===== config.mk =====
export PLATFORM = asap7
export DESIGN_NAME = svfloat_norm_seq
export DESIGN_NICKNAME = d
export VERILOG_FILES = /design/src/rtl/svfloat_norm_seq.sv
export SDC_FILE = /design/constraint.sdc
export NUM_CORES = 1
export LEC_CHECK = 0
export ABC_AREA = 1
export ABC_CLOCK_PERIOD_IN_PS = 670
export BUFFER_PORTS_ARGS = -buffer_cell BUFx2_ASAP7_75t_R
export CORE_UTILIZATION = 60
export CORNER = WC
export CTS_BUF_LIST = BUFx4_ASAP7_75t_R BUFx8_ASAP7_75t_R BUFx16f_ASAP7_75t_R
export DETAILED_ROUTE_END_ITERATION = 10
export PLACE_DENSITY_LB_ADDON = 0.1
export SYNTH_ARGS = -nofsm -noshare
export SYNTH_HDL_FRONTEND = slang
export SYNTH_SLANG_ARGS = --single-unit

===== constraint.sdc =====
# times in ps, capacitances in fF
create_clock -name clk -period 670 [get_ports clk]
set_clock_uncertainty 5 [all_clocks]
set_input_delay 134 -clock clk [delete_from_list [all_inputs] [get_ports clk]]
set_output_delay 134 -clock clk [all_outputs]
set_load 2 [all_outputs]

===== src/rtl/svfloat_norm_seq.sv =====
// Sequential normalizer: scans the operand one chunk per cycle from the top,
// then left-justifies it and reports the shift amount and an all-zero flag.
module svfloat_norm_seq #(
  parameter int width = 32,
  parameter int chunk = 8,
  parameter int exp   = $clog2(width)
) (
  input  logic             clk,
  input  logic             rst,
  input  logic             in_valid,
  output logic             in_ready,
  input  logic [width-1:0] in_raw,
  output logic             out_valid,
  input  logic             out_ready,
  output logic [width-1:0] out_norm,
  output logic [exp-1:0]   out_shift,
  output logic             out_zero
);

  localparam int nchunk = width / chunk;
  localparam int pw = (nchunk > 1) ? $clog2(nchunk) : 1;
  localparam int lw = (chunk > 1) ? $clog2(chunk) : 1;

  if ((width % chunk) != 0 || chunk < 2) begin : g_bad_params
    $error("svfloat_norm_seq: width must be a multiple of chunk, chunk >= 2");
  end

  typedef enum logic [1:0] {
    IDLE,
    SCAN,
    DONE
  } state_t;

  state_t           state;
  logic [width-1:0] data;
  logic [pw-1:0]    ptr;
  logic [chunk-1:0] cur;
  logic [lw-1:0]    lidx;
  logic [exp-1:0]   idx;
  logic [exp-1:0]   shift;

  assign cur = data[ptr*chunk +: chunk];

  // Single chunk-wide MSB finder; highest set bit wins.
  always_comb begin
    lidx = '0;
    for (int i = 0; i < chunk; i++) begin
      if (cur[i]) lidx = lw'(i);
    end
  end

  assign idx   = exp'(int'(ptr) * chunk + int'(lidx));
  assign shift = exp'(width - 1) - idx;

  assign in_ready  = (state == IDLE);
  assign out_valid = (state == DONE);

  always_ff @(posedge clk or posedge rst) begin
    if (rst) begin
      state     <= IDLE;
      data      <= '0;
      ptr       <= '0;
      out_norm  <= '0;
      out_shift <= '0;
      out_zero  <= 1'b0;
    end else begin
      unique case (state)
        IDLE: begin
          if (in_valid) begin
            data  <= in_raw;
            ptr   <= pw'(nchunk - 1);
            state <= SCAN;
          end
        end
        SCAN: begin
          if (|cur) begin
            out_shift <= shift;
            out_norm  <= data << shift;
            out_zero  <= 1'b0;
            state     <= DONE;
          end else if (ptr != '0) begin
            ptr <= ptr - 1'b1;
          end else begin
            out_shift <= '0;
            out_norm  <= '0;
            out_zero  <= 1'b1;
            state     <= DONE;
          end
        end
        DONE: begin
          if (out_ready) state <= IDLE;
        end
        default: state <= IDLE;
      endcase
    end
  end

endmodule


==> results.json, run 1 <==
{
  "global_route.usage.m2": 0.2709,
  "count_of_placed_standard_cells_including_taps": 956,
  "cts.sink_count": 74,
  "global_route.peak_usage_layer": "M2",
  "syn-cell-area_um2": 89.90,
  "global_route.usage.m3": 0.2604,
  "number_of_buffers_inserted_during_clock_tree_synthesis": 9,
  "synthFlopType": "DFFASRHQNx1_ASAP7_75t_R",
  "violations_in_the_final_reports": "negative setup slack",
  "drt-m2-wl_um": 696,
  "hold_path_class": "in2reg",
  "clk_latency_ps": 95,
  "slew_hr": 0.3627,
  "grt_pass1_vias": 6350,
  "finalCritPeriodShare": 1.005,
  "wl_m3_mm": 1.038,
  "post-dp-hpwl_mm": 1.570,
  "synth_area_leaders": "DFFASRHQNx1_ASAP7_75t_R (31%), AOI21x1_ASAP7_75t_R (13%), NAND2x1_ASAP7_75t_R (12%), OAI21x1_ASAP7_75t_R (12%), NOR2x1_ASAP7_75t_R (9.4%)",
  "grt-ovfl-total": 0,
  "clock_tree.root_cell": "BUFx4_ASAP7_75t_R",
  "synth.ff_latch_count": 74,
  "clk_pin_slew_worst_setup_hold_paths_ps": 38,
  "timing.final.setup_violations": 1,
  "leading_cell_types_in_the_layout_fill_and_taps_excluded": "NAND2x1_ASAP7_75t_R (111), AOI21x1_ASAP7_75t_R (97), NOR2x1_ASAP7_75t_R (94), BUFx2_ASAP7_75t_R (94), OAI21x1_ASAP7_75t_R (91)",
  "yosys.area.top_type": "DFFASRHQNx1_ASAP7_75t_R",
  "area_delta_synth_final_pct": 16.74,
  "detailroute.wirelength.m4_um": 178,
  "detailedRoute.firstPassIterationCount": 3,
  "num_antenna_cells": 0,
  "drc_errors": 0,
  "synthesis.yosys.warnings": 1,
  "fmax_mhz": 1485,
  "setup.worst_path.end_class": "flop",
  "post_synth_num_cell_types": 32,
  "status": "finished, violations left",
  "hold_bufs_inserted_after_cts": 0,
  "count_of_standard_cell_rows": 45,
  "postSynthCellCount": 732,
  "grt_first_pass_wirelength_mm": 3.123,
  "initial_core_util": 0.6063,
  "fp.dieArea_um2": 202.8,
  "numPortBuffers": 75,
  "dieWidth_um": 14.24,
  "synthArstFlopShare": 1.000,
  "slew_violations": 0,
  "gp_congestion": 0.6077,
  "fin_area_um2": 104.9,
  "cts_max_level": 3,
  "detail_route.iter0.violations": 117,
  "route.antenna.remaining_nets": 0,
  "max_cap_violations": 0,
  "core-area_um2": 148.3,
  "pin_count": 76,
  "grt_usage": 0.1225,
  "n_fill_cell": 831,
  "final-instance-count-excl-fill": 990,
  "via_count": 6787,
  "crit_arrival_ps": 734,
  "hold_violations": 0,
  "nets": 931,
  "rsz0062_at_grt": "true",
  "worst-setup-path-type": "reg2reg",
  "routedWlPerCell_um": 1.999,
  "global_route.usage.m4": 0.02835,
  "start_kind": "flop",
  "grt_start_max_net_pins": 43,
  "top_area_cell_type_share_of_the_netlist_area": 0.3120,
  "required_ps": 731,
  "tightest_slew_ps": 203.9,
  "cts_tree": "done",
  "cp_max_fo": 23,
  "minimum_clock_period_after_layout_ps": 673.4,
  "mean_area_per_synthesized_cell_um2": 0.1228,
  "finalWorstSetupSlack_ps": -3.431,
  "drive_above_1_share": 0.2011,
  "drt-total-wl_mm": 1.979,
  "synth_sequential_area_ratio": 0.3120,
  "detailedPlace.worstSlack_ps": 1.935,
  "fin_hold_ws_ps": 59.58,
  "postPlaceCellArea_um2": 99.83,
  "route.detailed.vias_per_inst": 6.856,
  "floorplan.die.height_um": 14.24,
  "clk_buf_depth": 2,
  "layout.cells.most_common": "NAND2x1_ASAP7_75t_R"
}
## layout make-up
cell class | instances | area (um^2) | share of cell area
clock buffers | 9 | 0.9185 | 0.008752
clock inverters | 7 | 0.5395 | 0.005140
inverters | 91 | 4.257 | 0.04057
multi-input cells | 523 | 54.70 | 0.5213
flip-flops and latches | 74 | 28.05 | 0.2673
well taps | 90 | 2.624 | 0.02501
tie cells | 74 | 3.237 | 0.03084
repair buffers | 122 | 10.61 | 0.1011
## flip-flops by register name, summed over array words and instances, names as in the netlist
name,flops
out_norm,32
out_zero,1
state,2
data,32
ptr,2
out_shift,5
## stage by stage
step / util / TNS [ps]
after global placement: 0.6733 / 0
after floorplan: - / 0
after CTS: 0.6835 / 0
after global routing: 0.7078 / -107.7
after detailed placement: 0.6733 / 0
final: 0.7078 / -3.431
## metal layers
metal	part of all wire	vias to the layer above
M4	0.090	59
M1	-	2628
M2	0.35	3720
M7	0	-
M5	0.033	0
M3	0.52	380
M6	0	0
## kinds of logic (layout without fill, tap and decap cells)
family / Yosys count / count (layout) / synth area share
AO/OA/AOI/OAI: 265 / 265 / 0.3313
buffers and inverters: 134 / 229 / 0.09196
flip-flops: 74 / 74 / 0.3120
other: 1 / 74 / 0.0004865
AND/OR/NAND/NOR: 258 / 258 / 0.2642
## worst paths after layout
path	startpoint	slack [ps]	cells after the start	end
max in group asynchronous	rst	433	3	data[3]
worst min register to register	out_norm[8]	76	1	out_norm[8]
worst min-delay path	in_raw[29]	60	2	data[29]
worst max-delay path	ptr[0]	-3	13	out_norm[18]
worst max register to register	ptr[0]	-3	13	out_norm[18]
min in group asynchronous	rst	61	2	out_norm[22]
## repair_timing
| item | 4_1_cts | 5_1_grt |
|---|---|---|
| resized for setup | 1 | 49 |
| cloned | 0 | 4 |
| pin swaps | 0 | 6 |
| setup buffers | 0 | 14 |
| endpoints found under the hold margin | 0 | 0 |
| setup endpoints to repair | 1 | 20 |
## cells in the mapped netlist (all sizes together), types with 5 or more instances
| cell type | number |
|---|---|
| NAND2 | 124 |
| NOR2 | 99 |
| AOI21 | 97 |
| INV | 91 |
| OAI21 | 91 |
| DFFASRHQN | 74 |
| AO21 | 51 |
| BUF | 43 |
| AND3 | 12 |
| NAND3 | 12 |
| AO22 | 10 |
| OA21 | 7 |
| AND2 | 5 |
## critical path, cell delays in order (launching register included)
cell,delay [ps]
DFFASRHQNx1_ASAP7_75t_R,127
BUFx3_ASAP7_75t_R,52
BUFx6f_ASAP7_75t_R,34
AOI21x1_ASAP7_75t_R,23
OAI21x1_ASAP7_75t_R,24
NAND2x1_ASAP7_75t_R,33
NOR2x1_ASAP7_75t_R,41
OA21x2_ASAP7_75t_R,62
BUFx10_ASAP7_75t_R,59
AOI21x1_ASAP7_75t_R,37
OAI21x1_ASAP7_75t_R,33
OR3x1_ASAP7_75t_R,55
AND2x2_ASAP7_75t_R,35
NAND2x1_ASAP7_75t_R,15
Power of run 1 is left out: the tool's default activity adds up to more than one toggle a clock period on the data nets, which glitch-free logic cannot reach.
==> inputs of run 2 (changes only) <==
--- a/config.mk
+++ b/config.mk
@@ -10,8 +10,8 @@
 export BUFFER_PORTS_ARGS = -buffer_cell BUFx2_ASAP7_75t_R
 export CORE_UTILIZATION = 60
 export CORNER = WC
-export CTS_BUF_LIST = BUFx4_ASAP7_75t_R BUFx8_ASAP7_75t_R BUFx16f_ASAP7_75t_R
 export DETAILED_ROUTE_END_ITERATION = 10
+export GPL_TIMING_DRIVEN = 0
 export PLACE_DENSITY_LB_ADDON = 0.1
 export SYNTH_ARGS = -nofsm -noshare
 export SYNTH_HDL_FRONTEND = slang
==> run 2 against run 1 <==
The flow now finishes without violations. Cell count grew 3.3%. Sequential cell count is the same. Design area grew 2.7%. Wire length grew 5.5%. Worst hold slack lost 14 ps. Global-route usage grew 0.79 points.
==> results.json, run 2 (synthesis results as in run 1) <==
{
  "minimum_clock_period_after_layout_ps": 655.8,
  "floorplan.die.height_um": 14.24,
  "fp.dieArea_um2": 202.8,
  "drt-total-wl_mm": 2.088,
  "worst-setup-path-type": "reg2reg",
  "slew_hr": 0.6291,
  "detailedRoute.firstPassIterationCount": 4,
  "cts.sink_count": 74,
  "grt_pass1_vias": 6527,
  "postPlaceCellArea_um2": 101.9,
  "area_delta_synth_final_pct": 19.92,
  "drive_above_1_share": 0.2208,
  "leading_cell_types_in_the_layout_fill_and_taps_excluded": "NAND2x1_ASAP7_75t_R (122), BUFx2_ASAP7_75t_R (112), AOI21x1_ASAP7_75t_R (97)",
  "hold_bufs_inserted_after_cts": 0,
  "tightest_slew_ps": 118.7,
  "clk_buf_depth": 2,
  "cp_cell_sequence": "INVx3 > BUFx2 > NOR2x1 > OAI21x1 > NAND2x1 > NOR2x1 > NAND2x2 > BUFx3 > NOR2x1 > AND2x2 > NOR2x2 > INVx4 > BUFx6f > NAND2x1 > NAND3x1",
  "post-dp-hpwl_mm": 1.688,
  "critical-path-top-delay-family": "simple AND/OR/NAND/NOR gates",
  "clock_tree.root_cell": "BUFx4_ASAP7_75t_R",
  "reg.largest.list": "data x32, out_norm x32, out_shift x5",
  "initial_core_util": 0.6063,
  "clk_pin_slew_worst_setup_hold_paths_ps": 39,
  "route.detailed.vias_per_inst": 6.952,
  "via_count": 7112,
  "start_kind": "flop",
  "cts_tree": "done",
  "routedWlPerCell_um": 2.041,
  "nets": 964,
  "count_of_standard_cell_rows": 45,
  "required_ps": 729,
  "detail_route.iter0.violations": 93,
  "grt_usage": 0.1304,
  "count_of_placed_standard_cells_including_taps": 972,
  "hold_path_class": "in2async",
  "timing.final.setup_violations": 0,
  "cp_max_fo": 10,
  "route.antenna.remaining_nets": 0,
  "layout.cells.most_common": "NAND2x1_ASAP7_75t_R",
  "slew_violations": 0,
  "grt_start_max_net_pins": 32,
  "timing.critical_path.slowest_cell_delay_ps": 126,
  "drc_errors": 0,
  "gp_congestion": 0.6632,
  "num_antenna_cells": 0,
  "pin_count": 76,
  "cpMaxStageDelayCell": "DFFASRHQNx1_ASAP7_75t_R",
  "grt-ovfl-total": 0,
  "worst_path_most_repeated_cell": "NOR2x1_ASAP7_75t_R",
  "crit_arrival_ps": 715,
  "worst-path-buf-inv": 5,
  "setup_tns_ps": 0,
  "finalWorstSetupSlack_ps": 14.23,
  "numPortBuffers": 75,
  "cts_max_level": 3,
  "grt_first_pass_wirelength_mm": 3.268,
  "dieWidth_um": 14.24,
  "finalCritPeriodShare": 0.9788,
  "number_of_buffers_inserted_during_clock_tree_synthesis": 9,
  "core-area_um2": 148.3,
  "max_cap_violations": 0,
  "final-instance-count-excl-fill": 1023,
  "hold_violations": 0,
  "fin_area_um2": 107.8,
  "clk_latency_ps": 97,
  "detailedPlace.worstSlack_ps": -39.14,
  "setup.worst_path.end_class": "flop",
  "status": "complete, no violations",
  "fmax_mhz": 1525
}
==> run 2: metal layers <==
metal | global-route usage | up-vias | wire (um)
M6 | 0 | 0 | 0
M5 | 0.03476 | 0 | 62
M2 | 0.2852 | 3859 | 680
M3 | 0.2839 | 494 | 1128
M7 | 0 | - | 0
M4 | 0.02835 | 65 | 217
M1 | - | 2694 | -
==> run 2: cell type report <==
class                   count  area (um^2)
well taps                  90        2.624
repair buffers            112        8.981
plain buffers              43        5.249
clock inverters             6       0.4957
inverters                  91        4.257
fillers                   801        40.47
multi-input cells         523        53.81
clock buffers              10        1.094
flip-flops and latches     74        28.05
tie cells                  74        3.237
==> run 2: per-stage QoR <==
step,util,hold slack (ps)
after global routing,0.7270,40.80
after floorplan,-,74.20
after CTS,0.7045,44.85
after global placement,0.6824,77.31
after detailed placement,0.6869,77.66
final,0.7270,45.65
==> run 2: timing repair <==
action,CTS,global route
cloned,0,3
setup buffers,10,22
setup endpoints to repair,37,38
resized for setup,11,37
pin swaps,3,10
==> run 2: final timing paths <==
| path | from | end | slack (ps) | cells after the start |
|---|---|---|---|---|
| max reg2reg | ptr[0] | out_norm[24] | 14 | 15 |
| min in group clk | in_raw[2] | data[2] | 57 | 2 |
| min reg2reg | out_norm[13] | out_norm[13] | 76 | 1 |
| max in group asynchronous | rst | data[6] | 517 | 3 |
| max | ptr[0] | out_norm[24] | 14 | 15 |
| min | rst | out_norm[5] | 46 | 2 |
Power of run 2 is left out for the same reason.
